==> src/rtl/ram_stream_reader.sv <==
// Streams a contiguous block of RAM words out on a valid/ready port.
// A 2-entry buffer hides the one-cycle RAM read latency.
module ram_stream_reader #(
  parameter int WIDTH       = 32,
  parameter int DEPTH       = 1024,
  parameter int INDEX_WIDTH = $clog2(DEPTH)
) (
  input  logic                   clock,
  input  logic                   reset_n,
  input  logic                   start,
  input  logic [INDEX_WIDTH-1:0] base_index,
  input  logic [INDEX_WIDTH:0]   count,
  output logic                   busy,
  output logic                   done,
  output logic                   ram_read_enable,
  output logic [INDEX_WIDTH-1:0] ram_read_index,
  input  logic [WIDTH-1:0]       ram_read_data,
  output logic                   out_valid,
  input  logic                   out_ready,
  output logic [WIDTH-1:0]       out_data,
  output logic                   out_last
);

  localparam int CW = INDEX_WIDTH + 1;
  localparam logic [CW-1:0] CNT_ONE  = CW'(1);
  localparam logic [CW-1:0] CNT_ZERO = {CW{1'b0}};

  typedef enum logic [1:0] {
    ST_IDLE   = 2'd0,
    ST_STREAM = 2'd1,
    ST_DONE   = 2'd2
  } state_t;

  state_t                 state_q, state_d;
  logic [INDEX_WIDTH-1:0] base_q, base_d;
  logic [CW-1:0]          count_q, count_d;
  logic [CW-1:0]          issued_q, issued_d;
  logic [CW-1:0]          sent_q, sent_d;
  logic                   in_flight_q, in_flight_d;
  logic [1:0]             occ_q, occ_d;
  logic                   head_q, head_d;
  logic [WIDTH-1:0]       buf0_q, buf0_d;
  logic [WIDTH-1:0]       buf1_q, buf1_d;

  logic                   pop_s;
  logic                   push_s;
  logic                   issue_s;
  logic                   tail_s;
  logic                   out_valid_s;
  logic                   out_last_s;
  logic [2:0]             room_s;

  assign out_valid_s = (occ_q != 2'd0);
  assign out_last_s  = out_valid_s && (sent_q == (count_q - CNT_ONE));
  assign pop_s       = out_valid_s && out_ready;
  // A read in flight always lands in the buffer; the RAM data is ignored otherwise.
  assign push_s      = in_flight_q;
  assign tail_s      = head_q ^ occ_q[0];
  assign room_s      = {1'b0, occ_q} + {2'b00, in_flight_q};
  assign issue_s     = (state_q == ST_STREAM) && (issued_q < count_q) &&
                       (room_s < (3'd2 + {2'b00, pop_s}));

  assign busy            = (state_q == ST_STREAM);
  assign done            = (state_q == ST_DONE);
  assign ram_read_enable = issue_s;
  assign ram_read_index  = issue_s ? (base_q + issued_q[INDEX_WIDTH-1:0]) : {INDEX_WIDTH{1'b0}};
  assign out_valid       = out_valid_s;
  assign out_last        = out_last_s;
  assign out_data        = out_valid_s ? (head_q ? buf1_q : buf0_q) : {WIDTH{1'b0}};

  // Command FSM plus issue/delivery counters.
  always_comb begin
    state_d     = state_q;
    base_d      = base_q;
    count_d     = count_q;
    issued_d    = issue_s ? (issued_q + CNT_ONE) : issued_q;
    sent_d      = pop_s ? (sent_q + CNT_ONE) : sent_q;
    in_flight_d = issue_s;
    case (state_q)
      ST_IDLE: begin
        if (start) begin
          base_d   = base_index;
          count_d  = count;
          issued_d = CNT_ZERO;
          sent_d   = CNT_ZERO;
          if (count == CNT_ZERO) begin
            state_d = ST_DONE;
          end else begin
            state_d = ST_STREAM;
          end
        end else begin
          state_d = ST_IDLE;
        end
      end
      ST_STREAM: begin
        if (pop_s && out_last_s) begin
          state_d = ST_DONE;
        end else begin
          state_d = ST_STREAM;
        end
      end
      ST_DONE: begin
        state_d = ST_IDLE;
      end
      default: begin
        state_d = ST_IDLE;
      end
    endcase
  end

  // Two-entry circular buffer: push at tail, pop at head, both may happen together.
  always_comb begin
    occ_d  = occ_q + {1'b0, push_s} - {1'b0, pop_s};
    head_d = pop_s ? ~head_q : head_q;
    buf0_d = buf0_q;
    buf1_d = buf1_q;
    if (push_s) begin
      if (tail_s) begin
        buf1_d = ram_read_data;
      end else begin
        buf0_d = ram_read_data;
      end
    end else begin
      buf0_d = buf0_q;
      buf1_d = buf1_q;
    end
  end

  // State and datapath registers.
  always_ff @(posedge clock or negedge reset_n) begin
    if (!reset_n) begin
      state_q     <= ST_IDLE;
      base_q      <= {INDEX_WIDTH{1'b0}};
      count_q     <= CNT_ZERO;
      issued_q    <= CNT_ZERO;
      sent_q      <= CNT_ZERO;
      in_flight_q <= 1'b0;
      occ_q       <= 2'd0;
      head_q      <= 1'b0;
      buf0_q      <= {WIDTH{1'b0}};
      buf1_q      <= {WIDTH{1'b0}};
    end else begin
      state_q     <= state_d;
      base_q      <= base_d;
      count_q     <= count_d;
      issued_q    <= issued_d;
      sent_q      <= sent_d;
      in_flight_q <= in_flight_d;
      occ_q       <= occ_d;
      head_q      <= head_d;
      buf0_q      <= buf0_d;
      buf1_q      <= buf1_d;
    end
  end

endmodule
==> config.mk <==
export PLATFORM = ihp-sg13g2
export DESIGN_NAME = ram_stream_reader
export DESIGN_NICKNAME = d
export VERILOG_FILES = /design/src/rtl/ram_stream_reader.sv
export SDC_FILE = /design/constraint.sdc
export NUM_CORES = 1
export LEC_CHECK = 0
export BUFFER_PORTS_ARGS = -buffer_cell sg13g2_buf_2
export CORE_MARGIN = 20
export CORE_UTILIZATION = 57
export DETAILED_ROUTE_END_ITERATION = 6
export GPL_TIMING_DRIVEN = 0
export PLACE_DENSITY = 0.84
export SLEW_MARGIN = 10
export SYNTH_ARGS = -nofsm -noshare
export SYNTH_HDL_FRONTEND = slang
export SYNTH_SLANG_ARGS = --single-unit
==> constraint.sdc <==
create_clock -name clock -period 2.2 [get_ports clock]
set_clock_uncertainty 0.15 [all_clocks]
set_input_delay 0.44 -clock clock [delete_from_list [all_inputs] [get_ports clock]]
set_output_delay 0.44 -clock clock [all_outputs]
set_load 0.005 [all_outputs]
# Yosys cells after proc, flatten, opt, wreduce, memory -nomap -nowiden
# Cells that the tools add are included.
# Widths: inputs -> output; s select.
# classes
bitwise_logic	3
n_shift	0
muxes	13
n_lt_le_gt_ge	2
div	0
eq_ne	3
n_addsub	8
n_reduce_logical	11
n_mul	0
# op_table
cell	count
$mux 11	6
$mux 32	2
$add 11x1->11 const B	2
$eq 11x11->1	1
$logic_not 11->1	1
$lt 11x11->1	1
$sub 11x1->11 const B	1
$add 10x10->10	1
$mux 10	1
$mux 2	3
$reduce_and 2->1	3
$logic_and 1x1->1	5
$pmux 2 s2	1
$add 2x1->3	1
$add 2x1->3 const A	1
$lt 3x3->1	1
$add 2x1->2	1
$eq 2x1->1 const B	1
$eq 2x2->1 const B	1
$logic_not 2->1	1
$not 1->1	2
$reduce_bool 2->1	1
$sub 2x1->2	1
$xor 1x1->1	1
# totals
ram_bits	0
inputBits	57
latch_bits	0
out_inout_bits	47
register_bits	113
memories	0
romBits	0
wordCells	50

# Longest topological paths before layout
# Gate-level depths: netlist (run 1).
# depth
depth_word	8
mapped_depth	9
depth_no_buf	7

# Worst setup path after synthesis (run 1)
# Ideal clock, no wire load.
# synth_path
path_kind	flip-flop to output port
start	register issued_q[0]
end	output port ram_read_index[9]
path_stages_with_launch	10
t_required_ns	1.610
arrival_time_ns	1.176
slack_ns	0.434
n_path_buf	2
cell_sequence	dfrbpq_1 > buf_2 > a21o_1 > a221oi_1 > or2_1 > buf_2 > a221oi_1 > nor4_2 > or3_1 > a21oi_1
# synth_between
elab_chain_len	4
word_cells_on_any_way	5
classes_between	1 x add/sub; 1 x order compare; 1 x mux; 2 x reduce/logical
# synth_rtl
item	line_no	source
start, declared	37	logic [CW-1:0] issued_q, issued_d;
start signal, assigned	146	issued_q <= issued_d;
$lt 11x11->1	60	assign issue_s = (state_q == ST_STREAM) && (issued_q < count_q) &&
$logic_and 1x1->1 (2 in series)	60	
$mux 10 *	66	assign ram_read_index = issue_s ? (base_q + issued_q[INDEX_WIDTH-1:0]) : {INDEX_WIDTH{1'b0}};
end, declared	16	output logic [INDEX_WIDTH-1:0] ram_read_index,
# Mark *: on every way between the ends. The rest lies on a longest branch, timed or not.

# Worst setup path in the final report (run 1)
# layout_path
start	register issued_q[0]
end	output port ram_read_index[1]
# The elaborated chain is that of the path after synthesis.

==> impl_metrics.toml, run 1 <==
[run_status]
status = "finished, violations left"
violations = "fanout limit, setup timing"

[yosys]
synth_top_area_share_pct = 50.3
synth_area_leaders = "dfrbpq_1, mux2_1, a21oi_1"
syn_area_per_cell_um2 = 18.1
yosys-top-cells-count = "dfrbpq_1, mux2_1, nand2_1, a21oi_1, nand2b_1"
yosysMostFrequentCell = "dfrbpq_1"
yosysWarningCount = 1
ys_ff_latch = 113
synth_top_flop_cell = "dfrbpq_1"
syn_inst = 607
synth.distinct_cells = 32
ys_seq_area_share_pct = 50.3
synth_nets = 664
synth_top_area_cell = "dfrbpq_1"
syn_area_um2 = 11000

[cells_and_area]
instances_no_fill = 867
areaGrowthSynthToFinish_pct = 31.0
nets = 911
diodes = 0
drive_gt1_share_pct = 25.7

[clocking]
insertion_delay_ns = 0.36
clk_pin_slew_worst_paths_ns = 0.02
clk_path_buf_depth = 3
cts_buffers = 49
cts_tree = "done"
clock_sinks = 113
clockRootBuffer = "buf_8"
cts_max_level = 5
cts_hold_buf = 0

[sta]
drv_slew = 0
worst_pin_slew_ns = 0.387
max_clock_freq_mhz = 416
fin_setup_tns_ns = -2.04
holdWs_ns = 0.0980
rsz0062_at_grt = "true"
period_share_pct = 109
hold_viol = 0
layout_setup_ws_ns = -0.201
setup_viol_count_final = 11
slew_headroom_pct = 84.6
drv_fanout = 1
period_needed_ns = 2.40

[placement]
dp.cells = 754
gp_congestion = 0.539
dp_hpwl_mm = 16.9
port_buffers = 103

[power_and_ir_drop]
leakage_nw = 419
switching_share_pct = 28.3
power_switching_mw = 3.40
pwr-share-comb_pct = 36.3
p_seq_share_pct = 38.4
internal-power_mw = 8.60
power_density_nw_per_um2 = 831
power.share.clock_pct = 25.3
p_total_mw = 12.0
ir_worst_vdd_uv = 17600

[worst_hold_path]
hold_depth = 3
worstHoldPathType = "input port to flop"

[global_route]
grt_remaining_overflow = 0
antenna_found_initial = 0
grt_pass1_wl_mm = 39.9
grt_max_degree = 17
first_global_vias = 5653
grt_util_all_layers_pct = 11.1

[detailed_routing]
vias = 5539
routed.top_layer = "Metal5"
wl_mm = 26.0
route.detailed.drc = 0
wl_per_cell_um = 30.0
drt_first_pass_iters = 4
drt-metal2-wl_mm = 13.7
viasPerCell = 6.39
ant_nets = 0
wl_metal3_mm = 10.6
initialDrtViolationCount = 286
wl_metal4_mm = 1.64

[critical_path]
crit_path_max_incr_delay_ns = 0.19
r2r_setup_slack_ns = 0.04
critPathBufInv = 6
criticalPathCategory = "flop to output pin"
critPathCaptureType = "output pin"
path_cells = "buf_2 > nand2b_1 > o21ai_1 > a221oi_1 > buf_1 > o21ai_1 > nand4_1 > buf_4 > buf_8 > buf_1 > nor2_2 > buf_2"
critPathSlowestCell = "dfrbpq_2"
r2r_end = "issued_q[4]"
r2r_cells = 18
path_max_fanout = 4
start_kind = "flop"
cp_top_family = "buffers and inverters"
worstSetupEndpoint = "ram_read_index[1]"
crit_arrival_ns = 1.81
critical_path_required_ns = 1.61
setup.worst_path.start = "issued_q[0]"
worst-path-stages = 12
r2r-start = "issued_q[8]"

[die]
pin_count = 104
die_area_um2 = 32000
rows = 36
taps = 0
die_x_um = 179
die_y_um = 179
initial_core_util_pct = 58.3
core-area_um2 = 18900

[run]
maxCapViolations = 0
-- stage by stage --
step | setup WS (ns) | utilization [%] | area (µm²)
global route | -0.277 | 76.4 | 14400
detailed placement | -0.0511 | 65.0 | 12300
finish | -0.201 | 76.4 | 14400
floorplan | 0.434 | - | 11000
CTS | -0.0294 | 76.3 | 14400
global placement | 0.0113 | 63.3 | 11900
-- metal layers --
| layer | global-route usage (%) | vias to the layer above |
|---|---|---|
| Metal3 | 15.9 | 258 |
| Metal1 | - | 2667 |
| Metal4 | 0.486 | 2 |
| Metal2 | 29.8 | 2612 |
| Metal5 | 0 | - |
-- state kept, by name, summed over array words and instances, names as in the netlist --
signal,flops
buf0_q,32
state_q,2
in_flight_q,1
sent_q,11
issued_q,11
count_q,11
base_q,10
buf1_q,32
occ_q,2
head_q,1
-- how the worst min path moves through the flow --
stage | startpoint | endpoint | slack (ns)
2_1_floorplan | issued_q[10] | issued_q[10] | 0.14
3_3_place_gp | issued_q[10] | issued_q[10] | 0.15
3_5_place_dp | buf1_q[22] | buf1_q[22] | 0.16
4_1_cts | base_index[4] | base_q[4] | 0.08
5_1_grt | base_index[3] | base_q[3] | 0.08
6_report | base_index[3] | base_q[3] | 0.1
-- worst reg2reg max path, stage delays in order, from the launching register on --
cell	delay (ns)
dfrbpq_2	0.19
buf_16	0.08
nor2b_2	0.09
o21ai_1	0.09
buf_2	0.11
buf_1	0.08
or3_1	0.09
nand2b_2	0.11
buf_1	0.07
buf_2	0.07
buf_2	0.07
buf_2	0.07
buf_2	0.06
buf_2	0.06
buf_2	0.08
buf_8	0.07
and3_1	0.11
nand4_1	0.18
mux2_1	0.21
-- what timing repair did --
item / 4_1_cts / 5_1_grt
resized for setup: 37 / 27
setup buffers: 62 / 12
pin swaps: 32 / 19
endpoints found under the setup margin: 12 / 34
-- power by group through the flow --
stage	sequential (mW)	combinational [mW]	clock (mW)
after floorplan	4.40	2.63	0
after global placement	4.48	3.57	0
after detailed placement	4.52	3.81	0
after CTS	4.55	4.21	3.04
after global routing	4.67	4.72	3.16
final	4.60	4.35	3.04
-- layout by cell type, fill, tap and decap left out, types with 9 or more instances in the layout --
master and n:
a21oi_1 43, buf_1 111, buf_16 18, buf_2 122
buf_8 38, dfrbpq_1 101, dfrbpq_2 12, inv_1 30
mux2_1 84, nand2_1 56, nand2b_1 45, nand3_1 12
nor2_1 32, nor2b_1 12, nor3_1 9, o21ai_1 23
xnor2_1 27, xor2_1 15
-- layout make-up --
class	instances	area, µm²
Buffer	36	343
Clock buffer	49	1500
Clock inverter	15	81.6
Fill cell	693	4450
Inverter	16	88.9
Multi-Input combinational cell	431	5030
Sequential cell	113	5560
Timing Repair Buffer	207	1820
-- cells by family after synthesis --
| logic type | count (synthesis) | synth area share (%) |
|---|---|---|
| and+or+nand+nor | 218 | 17.6 |
| AOI/OAI and AO/OA | 87 | 7.68 |
| DFF | 113 | 50.3 |
| muxes | 84 | 13.8 |
| xor gates and xnor gates | 42 | 5.54 |
| buffers and inverters | 63 | 5.09 |
No activity file was read; power rests on OpenSTA's default activity.
==> inputs of run 2 (changes only) <==
==> constraint.sdc (replaced) <==
create_clock -name clock -period 2.45 [get_ports clock]
set_clock_uncertainty 0.15 [all_clocks]
set_input_delay 0.49 -clock clock [delete_from_list [all_inputs] [get_ports clock]]
set_output_delay 0.49 -clock clock [all_outputs]
set_load 0.005 [all_outputs]
==> run 2 against run 1 <==
The run still ends with fanout limit, setup timing unresolved. Final cell count decreased by 2.3%. Core utilization down 1.1 points. Global-route usage is 1.0 points lower. Worst setup slack better by 0.19 ns. First-iteration DRC count is 0.35% lower.
==> impl_metrics.toml, run 2 (synthesized netlist as in run 1, its figures left out) <==
[run_status]
status = "finished, violations left"
violations = "fanout limit, setup timing"

[sta]
layout_setup_ws_ns = -0.0153
period_share_pct = 101
drv_slew = 0
setup_viol_count_final = 2
drv_fanout = 1
worst_pin_slew_ns = 0.466
hold_viol = 0
holdWs_ns = 0.149
slew_headroom_pct = 81.4
max_clock_freq_mhz = 406
period_needed_ns = 2.47

[placement]
port_buffers = 103
gp_congestion = 0.539
dp_hpwl_mm = 16.9
dp.cells = 754

[run]
maxCapViolations = 0

[die]
die_x_um = 179
taps = 0
die_y_um = 179
die_area_um2 = 32000
pin_count = 104
core-area_um2 = 18900
initial_core_util_pct = 58.3
rows = 36

[power_and_ir_drop]
pwr-share-comb_pct = 35.9
p_total_mw = 10.6
power_density_nw_per_um2 = 748
power.share.clock_pct = 25.7
ir_worst_vdd_uv = 9520
internal-power_mw = 7.63
power_switching_mw = 3.00
switching_share_pct = 28.2
leakage_nw = 427
p_seq_share_pct = 38.4

[critical_path]
r2r_cells = 21
crit_arrival_ns = 2.51
worst-path-stages = 21
r2r-start = "issued_q[8]"
r2r_end = "issued_q[5]"
path_max_fanout = 8
r2r_setup_slack_ns = -0.02
crit_path_max_incr_delay_ns = 0.22
critPathSlowestCell = "dfrbpq_1"
setup.worst_path.start = "issued_q[8]"
critPathCaptureType = "flop"
critPathBufInv = 15
cp_top_family = "buffers and inverters"
path_cells = "buf_16 > nand2b_1 > nand3_1 > or3_1 > buf_1 > buf_1 > buf_1 > buf_1 > buf_1 > buf_1 > buf_1 > buf_1 > buf_1 > buf_1 > buf_1 > buf_2 > and2_1 > buf_1 > buf_1 > and2_1 > nor4_1"
critical_path_required_ns = 2.49
criticalPathCategory = "flop to flop"
crit_top_cell = "buf_1"
start_kind = "flop"

[clocking]
cts_tree = "done"
clk_pin_slew_worst_paths_ns = 0.02
cts_buffers = 49
clk_path_buf_depth = 3
clock_sinks = 113
insertion_delay_ns = 0.36
cts_max_level = 5
clockRootBuffer = "buf_8"

[cells_and_area]
instances_no_fill = 847
areaGrowthSynthToFinish_pct = 29.0
diodes = 0
drive_gt1_share_pct = 22.8
final_cell_mix = "buf_2, dfrbpq_1, buf_1"
fillers = 723
nets = 891
reg_top3 = "buf0_q x32, buf1_q x32"
final_common_cell = "buf_2"

[worst_hold_path]
min-delay-start = "count[7]"
holdPathEnd = "count_q[7]"
hold_depth = 3
worstHoldPathType = "input port to flop"

[detailed_routing]
initialDrtViolationCount = 285
drt_first_pass_iters = 5
route.detailed.drc = 0
vias = 5444
viasPerCell = 6.43
ant_nets = 0
wl_per_cell_um = 29.8
wl_mm = 25.3

[global_route]
first_global_vias = 5291
grt_remaining_overflow = 0
grt_max_degree = 17
grt_util_all_layers_pct = 10.1
antenna_found_initial = 0
grt_pass1_wl_mm = 36.4
## run 2: through the flow
stage	setup slack (ns)	cell area, µm²	TNS (ns)	utilization, %
after floorplan	0.634	11000	0	-
after global placement	0.211	11900	0	63.3
after detailed placement	0.140	12300	0	65.0
after CTS	0.000842	13900	0	73.7
after global routing	-0.164	14200	-1.27	75.3
final	-0.0153	14200	-0.0155	75.3
## run 2: worst reg2reg max path, delay by kind of cell, from the launching register on
family	cells	stage delay (ns)
buffers and inverters	15	1.10
AND/OR/NAND/NOR	6	0.84
flip-flops	1	0.22
## run 2: worst max path at each step
stage,to
after detailed placement,ram_read_index[7]
after global routing,issued_q[5]
after global placement,buf1_q[20]
after CTS,ram_read_enable
final,issued_q[5]
after floorplan,ram_read_index[9]
## run 2: final cells by class
cell class / count / area, µm² / share of cell area, %
Buffer: 43 / 454 / 3.19
Clock buffer: 49 / 1500 / 10.6
Clock inverter: 15 / 81.6 / 0.574
Inverter: 16 / 88.9 / 0.626
Multi-Input combinational cell: 431 / 4980 / 35.0
Sequential cell: 113 / 5540 / 39.0
Timing Repair Buffer: 180 / 1560 / 11.0
## run 2: power by group through the flow
stage / Sequential, mW / Combinational (mW) / Clock (mW)
global placement: 4.02 / 3.21 / 0
global route: 4.15 / 4.13 / 2.83
detailed placement: 4.06 / 3.42 / 0
floorplan: 3.95 / 2.36 / 0
CTS: 4.05 / 3.55 / 2.73
finish: 4.09 / 3.82 / 2.73
## run 2: timing repair
action	in CTS	in global routing
endpoints found under the setup margin	11	12
setup buffers	4	29
gates resized for setup	6	24
pin swaps	2	17
endpoints found under the hold margin	0	0
hold buffers	0	0
## run 2: layer usage
layer,wire length [µm],up-vias,global-route usage (%)
Metal3,10500,209,14.9
Metal5,0,-,0
Metal1,-,2626,-
Metal4,1210,0,0.129
Metal2,13600,2609,26.7
==> inputs of run 3 (changes only) <==
==> constraint.sdc (replaced) <==
create_clock -name clock -period 2.7 [get_ports clock]
set_clock_uncertainty 0.15 [all_clocks]
set_input_delay 0.54 -clock clock [delete_from_list [all_inputs] [get_ports clock]]
set_output_delay 0.54 -clock clock [all_outputs]
set_load 0.005 [all_outputs]
==> run 3 against run 2 <==
The flow still finishes with violations (fanout limit, setup timing). Non-clock buffer count down 5. Global-route usage down 0.091 points. Register-to-register slack worse by 0.07 ns. Worst setup slack worse by 0.075 ns. Highest routed layer is now Metal5.
==> impl_metrics.toml, run 3 (synthesized netlist as in run 1, its figures left out) <==
[cells_and_area]
final_cell_mix = "buf_2, dfrbpq_1, buf_1"
nets = 886
instances_no_fill = 842
areaGrowthSynthToFinish_pct = 27.6
drive_gt1_share_pct = 20.9
fillers = 745
final-seq-area_um2 = 5540
multi_input_area_um2 = 4930
reg_top3 = "buf0_q x32, buf1_q x32"
diodes = 0

[critical_path]
crit_arrival_ns = 2.86
critical_path_required_ns = 2.77
critPathCaptureType = "flop"
start_kind = "flop"
critPathSlowestCell = "dfrbpq_2"
setup.worst_path.start = "issued_q[7]"
crit_path_max_incr_delay_ns = 0.19
criticalPathCategory = "flop to flop"
r2r-start = "issued_q[7]"
crit_top_cell = "buf_1"
path_max_fanout = 8

[clocking]
cts_buffers = 49
cts_tree = "done"
cts_hold_buf = 0
insertion_delay_ns = 0.36
clock_sinks = 113
clk_path_buf_depth = 3
clockRootBuffer = "buf_8"
clk_pin_slew_worst_paths_ns = 0.02
cts_max_level = 5

[sta]
fin_setup_tns_ns = -0.0902
slew_headroom_pct = 85.1
hold_viol = 0
worst_pin_slew_ns = 0.373
drv_fanout = 1
setup_viol_count_final = 1
period_share_pct = 103
period_needed_ns = 2.79
holdWs_ns = 0.165
max_clock_freq_mhz = 358
drv_slew = 0
layout_setup_ws_ns = -0.0902

[power_and_ir_drop]
power_density_nw_per_um2 = 671
leakage_nw = 431
ir_worst_vdd_uv = 8630

[placement]
port_buffers = 103
dp.cells = 754
gp_congestion = 0.539
pre_cts_ws_ns = 0.290
dp_hpwl_mm = 16.9

[detailed_routing]
route.detailed.drc = 0
wl_mm = 24.5
viasPerCell = 6.36
initialDrtViolationCount = 279
drt_first_pass_iters = 4
vias = 5352
wl_per_cell_um = 29.1
ant_nets = 0

[worst_hold_path]
worstHoldPathType = "flop to flop"
min-delay-start = "issued_q[10]"

[run]
maxCapViolations = 0

[global_route]
grt_remaining_overflow = 0
grt_pass1_wl_mm = 36.1
antenna_found_initial = 0
first_global_vias = 5262
grt_util_all_layers_pct = 10.0
grt_max_degree = 17

[run_status]
violations = "fanout limit, setup timing"
status = "finished, violations left"

[die]
die_area_um2 = 32000
pin_count = 104
die_y_um = 179
taps = 0
die_x_um = 179
core-area_um2 = 18900
rows = 36
initial_core_util_pct = 58.3
[run 3: changes by cell type in the layout (fill, tap and decap cells not counted), moves of 2 or more]
cell,delta
dfrbpq_1,+4
dfrbpq_2,-4
nor2_1,+4
nor2_2,-4
a21oi_1,+3
a21oi_2,-3
buf_1,-3
buf_8,-2
[run 3: repair_timing]
| item | in CTS | in global routing |
|---|---|---|
| setup endpoints to repair | 8 | 9 |
| endpoints found under the hold margin | 0 | 0 |
| gates resized for setup | 1 | 5 |
| setup buffers | 0 | 24 |
| pin swaps | 2 | 3 |
[run 3: final cells by class]
cell class | instances | area share (%)
Clock inverter | 15 | 0.581
Inverter | 16 | 0.620
Clock buffer | 49 | 10.7
Multi-Input combinational cell | 431 | 35.1
Sequential cell | 113 | 39.4
Timing Repair Buffer | 171 | 10.3
Buffer | 47 | 3.37
[run 3: worst max-delay path: cells and delay by family (launching register included)]
family,cells,cell delay (ns)
AO/OA/AOI/OAI,1,0.16
buffers and inverters,23,1.72
flip-flops,1,0.19
AND/OR/NAND/NOR,4,0.44
[run 3: metal layers]
| metal | up-vias | routed length, µm | part of all wire [%] | track usage [%] |
|---|---|---|---|---|
| Metal1 | 2620 | - | - | - |
| Metal2 | 2545 | 13100 | 54 | 26.5 |
| Metal3 | 185 | 10200 | 42 | 14.7 |
| Metal4 | 2 | 1140 | 4.7 | 0.172 |
| Metal5 | - | 5 | 0.020 | 0 |
[run 3: final timing paths]
path | endpoint | slack, ns | cells past startpoint
min reg2reg | issued_q[10] | 0.16 | 2
max in group asynchronous | buf1_q[10] | 1.20 | 5
max reg2reg | issued_q[5] | -0.09 | 28
max | issued_q[5] | -0.09 | 28
min | issued_q[10] | 0.16 | 2
min in group asynchronous | sent_q[10] | 0.57 | 3
[run 3: metrics by stage]
| step | total power, mW | util [%] | area, µm² |
|---|---|---|---|
| 2_1_floorplan | 5.72 | - | 11000 |
| 3_3_place_gp | 6.56 | 63.3 | 11900 |
| 3_5_place_dp | 6.79 | 65.0 | 12300 |
| 4_1_cts | 9.34 | 73.4 | 13900 |
| 5_1_grt | 9.88 | 74.5 | 14100 |
| 6_report | 9.44 | 74.5 | 14100 |
[run 3: report_power, final]
part / internal, mW / switching [mW]
sequential: 3.36 / 0.311
combinational: 1.68 / 1.61
clock: 1.77 / 0.704
total: 6.81 / 2.62
